--- src/rtl/fnd_pkg.sv ---
// Shared FND font/code constants and select helpers, used by the capture block
// and the display-driver encoder.
package fnd_pkg;
  localparam logic [7:0] FONT_0     = 8'hc0;
  localparam logic [7:0] FONT_1     = 8'hf9;
  localparam logic [7:0] FONT_2     = 8'ha4;
  localparam logic [7:0] FONT_3     = 8'hb0;
  localparam logic [7:0] FONT_4     = 8'h99;
  localparam logic [7:0] FONT_5     = 8'h92;
  localparam logic [7:0] FONT_6     = 8'h82;
  localparam logic [7:0] FONT_7     = 8'hf8;
  localparam logic [7:0] FONT_8     = 8'h80;
  localparam logic [7:0] FONT_9     = 8'h90;
  localparam logic [7:0] FONT_DP    = 8'h7f;
  localparam logic [7:0] FONT_BLANK = 8'hff;

  localparam logic [3:0] CODE_DP    = 4'ha;
  localparam logic [3:0] CODE_ERR   = 4'he;
  localparam logic [3:0] CODE_BLANK = 4'hf;

  typedef enum logic {S_WAIT = 1'b0, S_HELD = 1'b1} cap_state_t;

  // Active-low select is legal only with exactly one bit low.
  function automatic logic sel_legal(input logic [3:0] sel);
    return $countones(~sel) == 1;
  endfunction

  function automatic logic [1:0] sel_idx(input logic [3:0] sel);
    case (sel)
      4'b1101: return 2'd1;
      4'b1011: return 2'd2;
      4'b0111: return 2'd3;
      default: return 2'd0;
    endcase
  endfunction
endpackage

--- src/rtl/fnd_font_capture_if.sv ---
// FND scan bus as seen by the capture block: select/font in, decoded frame out.
interface fnd_font_capture_if;
  logic [3:0]  i_digitSel;
  logic [7:0]  i_font;
  logic [15:0] o_value;
  logic        o_valid;
  logic [3:0]  o_fontErr;
  logic        o_selErr;
  logic        o_stale;

  modport master (output i_digitSel, i_font,
                  input  o_value, o_valid, o_fontErr, o_selErr, o_stale);
  modport slave  (input  i_digitSel, i_font,
                  output o_value, o_valid, o_fontErr, o_selErr, o_stale);
endinterface

--- src/rtl/fnd_font_to_bcd.sv ---
// Combinational inverse of the segment encoder: font back to 4-bit code.
module fnd_font_to_bcd
  import fnd_pkg::*;
(
  input  logic [7:0] i_font,
  output logic [3:0] o_code,
  output logic       o_err
);
  always_comb begin
    o_err = 1'b0;
    case (i_font)
      FONT_0:     o_code = 4'h0;
      FONT_1:     o_code = 4'h1;
      FONT_2:     o_code = 4'h2;
      FONT_3:     o_code = 4'h3;
      FONT_4:     o_code = 4'h4;
      FONT_5:     o_code = 4'h5;
      FONT_6:     o_code = 4'h6;
      FONT_7:     o_code = 4'h7;
      FONT_8:     o_code = 4'h8;
      FONT_9:     o_code = 4'h9;
      FONT_DP:    o_code = CODE_DP;
      FONT_BLANK: o_code = CODE_BLANK;
      default: begin
        o_code = CODE_ERR;
        o_err  = 1'b1;
      end
    endcase
  end
endmodule

--- src/rtl/fnd_font_capture.sv ---
// Deglitching capture of a 4-digit multiplexed FND bus into complete frames,
// with select-error and stale-bus reporting.
module fnd_font_capture
  import fnd_pkg::*;
#(
  parameter int STABLE_CYCLES  = 4,
  parameter int TIMEOUT_CYCLES = 100000
) (
  input  logic i_clk,
  input  logic i_reset_n,
  input  logic i_clear,
  fnd_font_capture_if.slave bus
);
  localparam int            TW       = $clog2(TIMEOUT_CYCLES + 1);
  localparam logic [7:0]    STB_LAST = 8'(STABLE_CYCLES - 1);
  localparam logic [TW-1:0] TO_MAX   = TW'(TIMEOUT_CYCLES);
  localparam logic [TW-1:0] TO_PRE   = TW'(TIMEOUT_CYCLES - 1);
  localparam logic [TW-1:0] TO_INC   = TW'(1);

  logic [3:0]      r_sel;
  logic [7:0]      r_font;
  logic [7:0]      r_stb;
  cap_state_t      r_state, w_state_nxt;
  logic [3:0]      r_mask;
  logic [3:0][3:0] r_stage;
  logic [3:0]      r_stage_err;
  logic [15:0]     r_value;
  logic            r_valid;
  logic [3:0]      r_ferr;
  logic            r_selerr;
  logic            r_stale;
  logic [TW-1:0]   r_tcnt;

  logic            w_chg, w_take, w_legal, w_done, w_ferr;
  logic [1:0]      w_idx;
  logic [3:0]      w_bit, w_code, w_frame_err;
  logic [3:0][3:0] w_frame;

  fnd_font_to_bcd u_dec (.i_font(r_font), .o_code(w_code), .o_err(w_ferr));

  // Compare against the next registered value so the clear lands on the same
  // edge that captures the new pattern.
  assign w_chg = (bus.i_digitSel != r_sel) || (bus.i_font != r_font);

  always_ff @(posedge i_clk or negedge i_reset_n) begin
    if (!i_reset_n)   r_state <= S_WAIT;
    else if (i_clear) r_state <= S_WAIT;
    else              r_state <= w_state_nxt;
  end

  always_comb begin
    w_state_nxt = r_state;
    case (r_state)
      S_WAIT: if (w_chg) w_state_nxt = S_WAIT;
              else if (r_stb == STB_LAST) w_state_nxt = S_HELD;
      S_HELD: if (w_chg) w_state_nxt = S_WAIT;
      default: w_state_nxt = S_WAIT;
    endcase
  end

  always_comb begin
    w_take      = (r_state == S_WAIT) && (r_stb == STB_LAST);
    w_legal     = sel_legal(r_sel);
    w_idx       = sel_idx(r_sel);
    w_bit       = 4'b0001 << w_idx;
    w_done      = w_take && w_legal && ((r_mask | w_bit) == 4'hf);
    w_frame     = r_stage;
    w_frame_err = r_stage_err;
    w_frame[w_idx]     = w_code;
    w_frame_err[w_idx] = w_ferr;
  end

  always_ff @(posedge i_clk or negedge i_reset_n) begin
    if (!i_reset_n) begin
      r_sel  <= 4'hf;
      r_font <= 8'hff;
      r_stb  <= '0;
    end else begin
      r_sel  <= bus.i_digitSel;
      r_font <= bus.i_font;
      if (i_clear || w_chg)      r_stb <= '0;
      else if (r_state == S_WAIT) r_stb <= r_stb + 8'd1;
    end
  end

  always_ff @(posedge i_clk or negedge i_reset_n) begin
    if (!i_reset_n) begin
      r_mask <= '0; r_stage <= '0; r_stage_err <= '0;
      r_value <= '0; r_valid <= 1'b0; r_ferr <= '0; r_selerr <= 1'b0;
    end else if (i_clear) begin
      r_mask <= '0; r_stage <= '0; r_stage_err <= '0;
      r_value <= '0; r_valid <= 1'b0; r_ferr <= '0; r_selerr <= 1'b0;
    end else begin
      r_valid <= w_done;
      if (w_take && w_legal) begin
        r_stage     <= w_frame;
        r_stage_err <= w_frame_err;
        r_mask      <= w_done ? 4'h0 : (r_mask | w_bit);
      end
      if (w_take && !w_legal) r_selerr <= 1'b1;
      if (w_done) begin
        r_value <= w_frame;
        r_ferr  <= w_frame_err;
      end
    end
  end

  always_ff @(posedge i_clk or negedge i_reset_n) begin
    if (!i_reset_n) begin
      r_tcnt <= '0; r_stale <= 1'b0;
    end else if (i_clear || w_done) begin
      r_tcnt <= '0; r_stale <= 1'b0;
    end else if (r_tcnt != TO_MAX) begin
      r_tcnt <= r_tcnt + TO_INC;
      if (r_tcnt == TO_PRE) r_stale <= 1'b1;
    end
  end

  assign bus.o_value   = r_value;
  assign bus.o_valid   = r_valid;
  assign bus.o_fontErr = r_ferr;
  assign bus.o_selErr  = r_selerr;
  assign bus.o_stale   = r_stale;
endmodule

--- src/flat_wrapper.sv ---
// flat-port wrapper written by rule: the top's interface ports become plain ports
module fnd_font_capture_flat import fnd_pkg::*;
#(
  parameter int STABLE_CYCLES  = 4,
  parameter int TIMEOUT_CYCLES = 100000
)
  (i_clk, i_reset_n, i_clear, bus_i_digitSel, bus_i_font, bus_o_value, bus_o_valid, bus_o_fontErr, bus_o_selErr, bus_o_stale);
  fnd_font_capture_if bus_i ();
  input  logic i_clk;
  input  logic i_reset_n;
  input  logic i_clear;
  input wire logic [$bits(bus_i.i_digitSel)-1:0] bus_i_digitSel;
  input wire logic [$bits(bus_i.i_font)-1:0] bus_i_font;
  output wire logic [$bits(bus_i.o_value)-1:0] bus_o_value;
  output wire logic [$bits(bus_i.o_valid)-1:0] bus_o_valid;
  output wire logic [$bits(bus_i.o_fontErr)-1:0] bus_o_fontErr;
  output wire logic [$bits(bus_i.o_selErr)-1:0] bus_o_selErr;
  output wire logic [$bits(bus_i.o_stale)-1:0] bus_o_stale;
  assign bus_i.i_digitSel = bus_i_digitSel;
  assign bus_i.i_font = bus_i_font;
  assign bus_o_value = bus_i.o_value;
  assign bus_o_valid = bus_i.o_valid;
  assign bus_o_fontErr = bus_i.o_fontErr;
  assign bus_o_selErr = bus_i.o_selErr;
  assign bus_o_stale = bus_i.o_stale;
  fnd_font_capture #(.STABLE_CYCLES(STABLE_CYCLES), .TIMEOUT_CYCLES(TIMEOUT_CYCLES)) u_core (.i_clk(i_clk), .i_reset_n(i_reset_n), .i_clear(i_clear), .bus(bus_i));
endmodule
--- config.mk ---
export PLATFORM = asap7
export DESIGN_NAME = fnd_font_capture_flat
export DESIGN_NICKNAME = d
export VERILOG_FILES = /design/src/rtl/fnd_pkg.sv /design/src/rtl/fnd_font_capture_if.sv /design/src/rtl/fnd_font_to_bcd.sv /design/src/rtl/fnd_font_capture.sv /design/src/flat_wrapper.sv
export SDC_FILE = /design/constraint.sdc
export NUM_CORES = 1
export LEC_CHECK = 0
export BUFFER_PORTS_ARGS = -buffer_cell BUFx2_ASAP7_75t_R
export CORE_MARGIN = 1
export CORE_UTILIZATION = 33
export CORNER = WC
export DETAILED_ROUTE_END_ITERATION = 8
export MAX_ROUTING_LAYER = M5
export PLACE_DENSITY = 0.63
export SYNTH_ARGS = -nofsm -noshare
export SYNTH_HDL_FRONTEND = slang
export SYNTH_SLANG_ARGS = --single-unit
--- constraint.sdc ---
# times in ps, capacitances in fF
create_clock -name i_clk -period 500 [get_ports i_clk]
set_input_delay 25 -clock i_clk [delete_from_list [all_inputs] [get_ports i_clk]]
set_output_delay 25 -clock i_clk [all_outputs]
set_load 3 [all_outputs]
==> flow_summary_export.csv, run 1 <==
group,metric,value,unit
status,status,"completed",
routing,wirelength,1342,um
critical_path,crit_arrival,560,ps
routing,dr.pass1.iters,3,
placement,placed_cells,676,
timing,setup_viol,0,
logic_synthesis,ys_ff_latch,85,
power_and_ir_drop,seqPwrFrac,0.413,
finish,layout.cells.most_common,"BUFx2",
clocking,cts_buffers,9,
floorplanning,die_w,16.21,um
finish,final_nets,651,
logic_synthesis,syn_avg_cell_area,0.1459,um^2
timing,tightest_slew,199.2,ps
timing,drv_slew,0,
global_route,grt_pass1_wl,2113,um
power_and_ir_drop,p_leak,840.9,nW
critical_path,cp-end-kind,"register",
power_and_ir_drop,clockPowerShare,0.432,
critical_path,required,567,ps
global_route,grt_pass1_vias,4354,
power_and_ir_drop,ir_drop,1.027,mV
finish,drive_above_1_share,0.3448,
floorplanning,die-area,262.8,um^2
floorplanning,initial_core_util,0.3356,
power_and_ir_drop,p_switching,0.07806,mW
routing,wl_m2,530,um
routing,wl_m4,102,um
logic_synthesis,synth.distinct_cells,32,
finish,final.fill_count,969,
finish,diodes,0,
routing,postRouteAntennaNets,0,
finish,layout.cells.most_common_list,"129 x BUFx2, 85 x DFFASRHQNx1, 85 x TIEHIx1",
clocking,cts_max_level,3,
placement,dp_hpwl,945.8,um
floorplanning,io_pins,38,
routing,top_layer,"M5",
critical_path,worstSetupPathType,"register to register",
logic_synthesis,syn-cell-area,66.66,um^2
floorplanning,rows,52,
placement,gp_congestion,0.6320,
global_route,grt_max_degree,32,
timing,relSlewSlack,0.3776,
flow_run,maxCapViolCount,0,
finish,instances_no_fill,745,
timing,skew,7.439,ps
timing,period_minus_slack,493.1,ps
power_and_ir_drop,power,0.2277,mW
power_and_ir_drop,p_sw_frac,0.3427,
placement,placed_cell_area,75.68,um^2
power_and_ir_drop,power_density,2793,nW/um^2
critical_path,start_kind,"register",
hold_path,hold_path.class,"input pin to register",
finish,synthToLayoutAreaGrowth,22.31,%
clocking,cts_tree,"built",
timing,fin_crit_sh,0.9862,
clocking,clockBufferDepth,2,
timing,hold_violations,0,
routing,via_per_inst,6.411,
logic_synthesis,synth.yosys.seq_area_share,0.4834,
global_route,gr-total-overflow,0,
routing,m3WireLength,677,um
routing,vias,4776,
clocking,clockRootBuffer,"BUFx4",
power_and_ir_drop,comb_power_share,0.155,
floorplanning,die_h,16.21,um
routing,drt_iter0_markers,94,
placement,port_buffers,37,
finish,final_cell_area,81.53,um^2
clocking,clock_latency,97,ps
global_route,grt_use_total,0.08156,
routing,drcViolationCount,0,
logic_synthesis,yosys_warnings,1,
clocking,path_clk_slew,41,ps
logic_synthesis,synth_cells,457,
power_and_ir_drop,p_int,0.1489,mW
critical_path,r2r_slack,7,ps
timing,max_freq,2028,MHz
routing,wl_per_cell,1.801,um
finish,utilization,0.4105,
clocking,clock-sinks,85,
floorplanning,core,198.6,um^2
critical_path,cp_max_fo,2,
==> sequential cells by signal, indices dropped and copies added (netlist names) <==
register              flops
u_core.bus.o_fontErr      4
u_core.bus.o_selErr       1
u_core.bus.o_stale        1
u_core.bus.o_valid        1
u_core.bus.o_value       16
u_core.r_font             8
u_core.r_mask             4
u_core.r_sel              4
u_core.r_stage           16
u_core.r_stage_err        4
u_core.r_state            1
u_core.r_stb              8
u_core.r_tcnt            17
==> per-stage QoR <==
stage | setup TNS [ps] | worst slack, ps | hold WS [ps]
finish | 0 | 6.887 | 8.387
global placement | 0 | 8.914 | 35.23
global route | -3.516 | -2.230 | 0.1602
CTS | 0 | 2.540 | 1.048
floorplan | -57.19 | -45.23 | -17.84
detailed placement | -23.37 | -3.411 | 35.46
==> critical path, stage by stage (launching register included) <==
cell,delay (ps)
DFFASRHQNx1,103
OR5x1,80
OR5x1,80
OR4x1,65
OR3x1,54
XOR2x2,54
AND2x4,27
==> synthesized netlist by cell type, drive strengths merged <==
cell type  count  area, um^2
AO21           8      0.6998
AO32          15       1.750
NOR2          13       1.137
AOI21          5      0.5832
TIEHI          1     0.04374
AOI22          1      0.1458
OR3           15       1.312
OR2           11      0.9623
OR4           11       1.123
AND2          14       1.283
INV           51       2.231
OA31           2      0.4374
NOR3           1      0.1604
OAI22          2      0.2916
NAND3          4      0.6415
XOR2          14       2.245
AND5           3      0.3499
OA211         15       1.750
AOI211         5      0.8748
OR5            2      0.2333
OAI21         12       1.400
OA21           9      0.9185
AO22           7      0.9185
AO221          2      0.2916
NAND2         54       4.724
XNOR2          2      0.3208
BUF           54       4.024
DFFASRHQN     85       32.22
AND3          27       2.362
AND4          12       1.225
==> kinds of logic after synthesis <==
family                 count (synthesis)  share of synthesized area
flip-flops                            85                     0.4834
buffers and inverters                105                    0.09383
XOR/XNOR                              16                    0.03850
AND/OR/NAND/NOR                      167                     0.2327
other                                  1                  0.0006562
AO/OA/AOI/OAI                         83                     0.1509
==> worst paths after layout <==
kind / depth (start not counted) / end / startpoint
worst max-delay path: 6 / u_core.r_tcnt[16]$_DFFE_PN0P_ / u_core.r_tcnt[2]$_DFFE_PN0P_
worst min-delay path: 4 / u_core.r_font[0]$_DFF_PN1_ / bus_i_font[0]
worst max register to register: 6 / u_core.r_tcnt[16]$_DFFE_PN0P_ / u_core.r_tcnt[2]$_DFFE_PN0P_
worst min register to register: 1 / u_core.bus.o_selErr$_DFFE_PN0P_ / u_core.bus.o_selErr$_DFFE_PN0P_
max in group asynchronous: 5 / u_core.r_tcnt[12]$_DFFE_PN0P_ / i_reset_n
min in group asynchronous: 4 / u_core.r_stage[5]$_DFFE_PN0P_ / i_reset_n
==> layer usage <==
layer  track usage  vias to the layer above
M7               -                        -
M6               -                        0
M5         0.02048                        0
M4         0.01763                       32
M3          0.1258                      241
M2          0.1422                     2705
M1               -                     1798
==> power by group through the flow <==
| stage | Sequential, mW | Combinational, mW | Clock [mW] |
|---|---|---|---|
| 2_1_floorplan | 0.0965 | 0.0209 | 0 |
| 3_3_place_gp | 0.0974 | 0.0280 | 0 |
| 3_5_place_dp | 0.0975 | 0.0284 | 0 |
| 4_1_cts | 0.0943 | 0.0336 | 0.0994 |
| 5_1_grt | 0.0941 | 0.0373 | 0.105 |
| 6_report | 0.0940 | 0.0354 | 0.0984 |
==> timing repair <==
item / in CTS / in global routing
hold buffers: 43 / 2
setup endpoints to repair: 32 / 36
setup buffers: 2 / 6
pin swaps: 0 / 2
gates resized for setup: 2 / 4
hold endpoints to repair: 65 / 2
cloned: 0 / 0
==> final cells by class <==
class                           instances  area [um^2]  share of cell area
Clock buffer                           12        1.371             0.01681
Timing Repair Buffer                  138        10.45              0.1282
Tie cell                               85        3.718             0.04560
Sequential cell                        85        32.22              0.3952
Inverter                               51        2.231             0.02736
Clock inverter                          4       0.3645            0.004471
Multi-Input combinational cell        266        28.14              0.3451
Tap cell                              104        3.033             0.03720
Power figures use the tool's default switching activity.
==> inputs of run 2 (changes only) <==
- REMOVE_ABC_BUFFERS: not set -> 1
==> flow_summary_export.csv, run 2 (synthesized netlist as in run 1, its figures left out) <==
group,metric,value,unit
status,status,"completed",
critical_path,start_kind,"register",
clocking,path_clk_slew,40,ps
clocking,clockBufferDepth,2,
floorplanning,die_w,16.21,um
power_and_ir_drop,power,0.2180,mW
finish,utilization,0.4065,
floorplanning,die-area,262.8,um^2
timing,worst_slack,11.48,ps
clocking,cts_max_level,3,
power_and_ir_drop,p_int,0.1382,mW
finish,final_nets,639,
global_route,grt_use_total,0.08197,
power_and_ir_drop,comb_power_share,0.154,
floorplanning,initial_core_util,0.3356,
critical_path,worstSetupPathType,"register to register",
global_route,gr-total-overflow,0,
timing,hold_violations,0,
placement,dp_hpwl,932.7,um
routing,drcViolationCount,0,
power_and_ir_drop,clockPowerShare,0.414,
placement,dp_slack,10.41,ps
finish,largest_reg_flops,17,
floorplanning,die_h,16.21,um
timing,relSlewSlack,0.4487,
critical_path,r2r_slack,11,ps
routing,wl_per_cell,1.806,um
finish,final.fill_count,959,
timing,max_freq,2047,MHz
timing,drv_slew,0,
clocking,clockRootBuffer,"BUFx4",
finish,diodes,0,
routing,postRouteAntennaNets,0,
power_and_ir_drop,power_density,2700,nW/um^2
timing,rsz0062_at_grt,"true",
placement,placed_cell_area,75.54,um^2
flow_run,maxCapViolCount,0,
routing,via_per_inst,6.269,
floorplanning,core,198.6,um^2
critical_path,worstRegToRegCells,7,
routing,dr.pass1.iters,4,
routing,vias,4595,
hold_path,hold_path.class,"input pin to register",
finish,largest-register,"u_core.r_tcnt",
global_route,grt_max_degree,37,
routing,drt_iter0_markers,173,
clocking,clock_latency,97,ps
critical_path,required,565,ps
placement,port_buffers,37,
finish,final_cell_area,80.74,um^2
clocking,cts_buffers,9,
critical_path,crit_end,"u_core.bus.o_value[3]$_DFFE_PN0P_",
critical_path,crit_arrival,553,ps
floorplanning,io_pins,38,
timing,tightest_slew,176.4,ps
finish,layout.cells.most_common,"BUFx2",
timing,setup_viol,0,
critical_path,cp-end-kind,"register",
timing,skew,7.475,ps
critical_path,reg2reg_to,"u_core.bus.o_value[3]$_DFFE_PN0P_",
power_and_ir_drop,p_switching,0.07896,mW
critical_path,reg2reg_from,"u_core.r_sel[0]$_DFF_PN1_",
placement,gp_congestion,0.5757,
clocking,cts_tree,"built",
global_route,grt_pass1_wl,2131,um
critical_path,cp_max_fo,9,
finish,synthToLayoutAreaGrowth,21.13,%
routing,wirelength,1324,um
timing,fin_crit_sh,0.9770,
timing,period_minus_slack,488.5,ps
clocking,clock-sinks,85,
power_and_ir_drop,p_sw_frac,0.3622,
timing,timing.hold.ws,4.821,ps
power_and_ir_drop,seqPwrFrac,0.432,
floorplanning,rows,52,
finish,layout.cells.most_common_list,"117 x BUFx2, 85 x DFFASRHQNx1, 85 x TIEHIx1",
global_route,grt_pass1_vias,4340,
power_and_ir_drop,p_leak,826.7,nW
power_and_ir_drop,ir_drop,1.032,mV
finish,drive_above_1_share,0.3323,
critical_path,setup.worst_path.start,"u_core.r_sel[0]$_DFF_PN1_",
[run 2: repair_timing]
item / CTS / global route
setup buffers: 0 / 4
hold endpoints to repair: 58 / 1
resized for setup: 0 / 1
endpoints found under the setup margin: 0 / 14
hold buffers: 40 / 1
[run 2: worst max-delay path, cell delays in order (launching register included)]
cell and delay (ps):
DFFASRHQNx1 127, BUFx2 56, OR4x1 71, AOI22x1 28, OA21x2 37, AND3x1 40, BUFx2 48, AO32x1 48
[run 2: layout make-up]
| cell class | count | area (um^2) | area share |
|---|---|---|---|
| Clock buffer | 10 | 0.9914 | 0.01228 |
| Clock inverter | 6 | 0.7727 | 0.009570 |
| Inverter | 51 | 2.231 | 0.02763 |
| Multi-Input combinational cell | 266 | 28.14 | 0.3485 |
| Sequential cell | 85 | 32.22 | 0.3991 |
| Tap cell | 104 | 3.033 | 0.03756 |
| Tie cell | 85 | 3.718 | 0.04605 |
| Timing Repair Buffer | 126 | 9.637 | 0.1194 |
[run 2: worst min path at each step]
stage / start / slack (ps) / to / cells past startpoint
2_1_floorplan: i_reset_n / -18 / u_core.r_font[0]$_DFF_PN1_ / 0
3_5_place_dp: bus_i_font[6] / 35 / u_core.r_font[6]$_DFF_PN1_ / 1
5_1_grt: bus_i_font[1] / 0.3 / u_core.r_font[1]$_DFF_PN1_ / 4
3_3_place_gp: bus_i_font[6] / 35 / u_core.r_font[6]$_DFF_PN1_ / 1
6_report: i_clear / 5 / u_core.bus.o_selErr$_DFFE_PN0P_ / 3
4_1_cts: i_clear / 2 / u_core.bus.o_selErr$_DFFE_PN0P_ / 3
[run 2: power groups by stage]
stage | clock network, mW | logic, mW | registers, mW
2_1_floorplan | 0 | 0.0160 | 0.0985
3_3_place_gp | 0 | 0.0279 | 0.0976
3_5_place_dp | 0 | 0.0281 | 0.0977
4_1_cts | 0.0919 | 0.0321 | 0.0946
5_1_grt | 0.0979 | 0.0357 | 0.0944
6_report | 0.0902 | 0.0335 | 0.0942
[run 2: metal layers]
metal | vias up | routed length (um) | track usage | share of wire
M7 | - | 0 | - | 0
M6 | 0 | 0 | - | 0
M5 | 0 | 25 | 0.01489 | 0.019
M4 | 24 | 88 | 0.01898 | 0.066
M3 | 195 | 674 | 0.1305 | 0.51
M2 | 2602 | 536 | 0.1419 | 0.40
M1 | 1774 | - | - | -
[run 2: per-stage QoR]
step / setup TNS, ps / cells
4_1_cts: 0 / 728
5_1_grt: -2.885 / 733
3_5_place_dp: 0 / 672
3_3_place_gp: 0 / 672
2_1_floorplan: -4958 / 487
6_report: 0 / 733
==> inputs of run 3 (changes only) <==
- BUFFER_PORTS_ARGS: -buffer_cell BUFx2_ASAP7_75t_R -> -buffer_cell BUFx3_ASAP7_75t_R
- CORE_MARGIN: 1 -> 1.5
- SLEW_MARGIN: not set -> 20
==> flow_summary_export.csv, run 3 (synthesized netlist as in run 1, its figures left out) <==
group,metric,value,unit
finish,instances_no_fill,742,
finish,largest_reg_flops,17,
timing,timing.hold.ws,6.231,ps
placement,port_buffers,37,
clocking,cts_tree,"built",
finish,layout.cells.most_common_list,"87 x BUFx2, 85 x DFFASRHQNx1, 85 x TIEHIx1",
critical_path,worstSetupPathType,"register to register",
critical_path,required,567,ps
global_route,grt_pass1_wl,2145,um
timing,hold_violations,0,
timing,tightest_slew,115.1,ps
finish,drive_above_1_share,0.3433,
finish,utilization,0.4155,
power_and_ir_drop,p_leak,894.1,nW
critical_path,critPathTopFamily,"simple AND/OR/NAND/NOR gates",
floorplanning,io_pins,38,
global_route,gr-total-overflow,0,
power_and_ir_drop,ir_drop,0.9949,mV
routing,wl_per_cell,1.821,um
hold_path,hold_path.class,"input pin to register",
finish,final.fill_count,921,
critical_path,cpPeakStageDelay,129,ps
floorplanning,die-area,296.3,um^2
global_route,grt_pass1_vias,4351,
routing,vias,4666,
critical_path,critPathSlowestCell,"DFFASRHQNx1",
clocking,cts_buffers,9,
floorplanning,die_w,17.21,um
floorplanning,core,198.6,um^2
floorplanning,rows,52,
critical_path,path_buf_inv,1,
placement,gp_congestion,0.6005,
clocking,clockRootBuffer,"BUFx4",
finish,final_nets,648,
clocking,clock_latency,96,ps
timing,max_freq,2038,MHz
timing,skew,6.397,ps
placement,placed_cells,675,
routing,wl_m4,108,um
routing,m3WireLength,683,um
clocking,clockBufferDepth,2,
timing,drv_slew,0,
floorplanning,initial_core_util,0.3356,
finish,synthToLayoutAreaGrowth,23.82,%
critical_path,crit_arrival,558,ps
timing,setup_viol,0,
routing,postRouteAntennaNets,0,
finish,diodes,0,
clocking,path_clk_slew,38,ps
critical_path,cp_max_fo,7,
placement,dp_hpwl,947.6,um
routing,drt_iter0_markers,128,
finish,largest-register,"u_core.r_tcnt",
timing,relSlewSlack,0.6402,
timing,fin_crit_sh,0.9812,
routing,via_per_inst,6.288,
timing,rsz0062_at_grt,"true",
global_route,grt_use_total,0.07160,
routing,drcViolationCount,0,
critical_path,crit_chain,"AND2x2, AND5x1, AO21x1, OR4x1, BUFx3, NAND3x1, AO32x1",
finish,layout.cells.most_common,"BUFx2",
status,status,"completed",
clocking,clock-sinks,85,
routing,dr.pass1.iters,4,
timing,period_minus_slack,490.6,ps
clocking,cts_max_level,3,
power_and_ir_drop,power_density,2873,nW/um^2
flow_run,maxCapViolCount,0,
global_route,grt_max_degree,38,
critical_path,cp-end-kind,"register",
floorplanning,die_h,17.21,um
timing,tns,0,ps
routing,wl_m2,537,um
critical_path,start_kind,"register",
routing,wirelength,1351,um
==> run 3: layer usage <==
metal,part of all wire,vias to the layer above,GRT usage
M1,-,1792,-
M3,0.51,210,0.1132
M2,0.40,2633,0.1259
M4,0.080,31,0.01654
M7,0,-,-
M6,0,0,-
M5,0.016,0,0.01169
==> run 3: cell type report <==
cell class,count,area [um^2],share of cell area
flip-flops and latches,85,32.22,0.3904
multi-input cells,266,28.15,0.3411
repair buffers,135,11.23,0.1360
tie cells,85,3.718,0.04505
well taps,104,3.033,0.03674
inverters,51,2.231,0.02703
clock buffers,15,1.852,0.02243
clock inverters,1,0.1021,0.001237
==> run 3: report_power, final <==
part           internal [mW]  switching [mW]  total, mW
clock                 0.0542          0.0528      0.107
combinational         0.0155          0.0195     0.0358
sequential            0.0921         0.00205     0.0943
total                  0.162          0.0744      0.237
==> run 3: what timing repair did <==
action / 4_1_cts / 5_1_grt
hold endpoints to repair: 70 / 1
hold buffers: 43 / 1
setup buffers: 0 / 5
setup endpoints to repair: 0 / 24
gates resized for setup: 0 / 5
==> run 3: path summary, 6_finish.rpt <==
path	start	to	slack, ps	cells after the start
max in group asynchronous	i_reset_n	u_core.r_stb[6]$_DFFE_PN0P_	312	7
max	u_core.r_font[1]$_DFF_PN1_	u_core.bus.o_value[13]$_DFFE_PN0P_	9	7
min reg2reg	u_core.r_stage_err[0]$_DFFE_PN0P_	u_core.r_stage_err[0]$_DFFE_PN0P_	91	1
max reg2reg	u_core.r_font[1]$_DFF_PN1_	u_core.bus.o_value[13]$_DFFE_PN0P_	9	7
min	bus_i_digitSel[0]	u_core.r_sel[0]$_DFF_PN1_	6	4
min in group asynchronous	i_reset_n	u_core.r_font[0]$_DFF_PN1_	11	4
==> run 3: worst min-delay path: cells and delay by family <==
family	cells	cell delay [ps]
buf+inv	4	104
==> run 3: metrics by stage <==
step	power [mW]	cell area (um^2)	worst slack [ps]
2_1_floorplan	0.1145	66.31	-126.3
4_1_cts	0.2362	81.27	0.4641
6_report	0.2371	82.54	9.400
3_5_place_dp	0.1262	76.18	5.648
5_1_grt	0.2453	82.54	-3.444
3_3_place_gp	0.1259	76.18	9.755
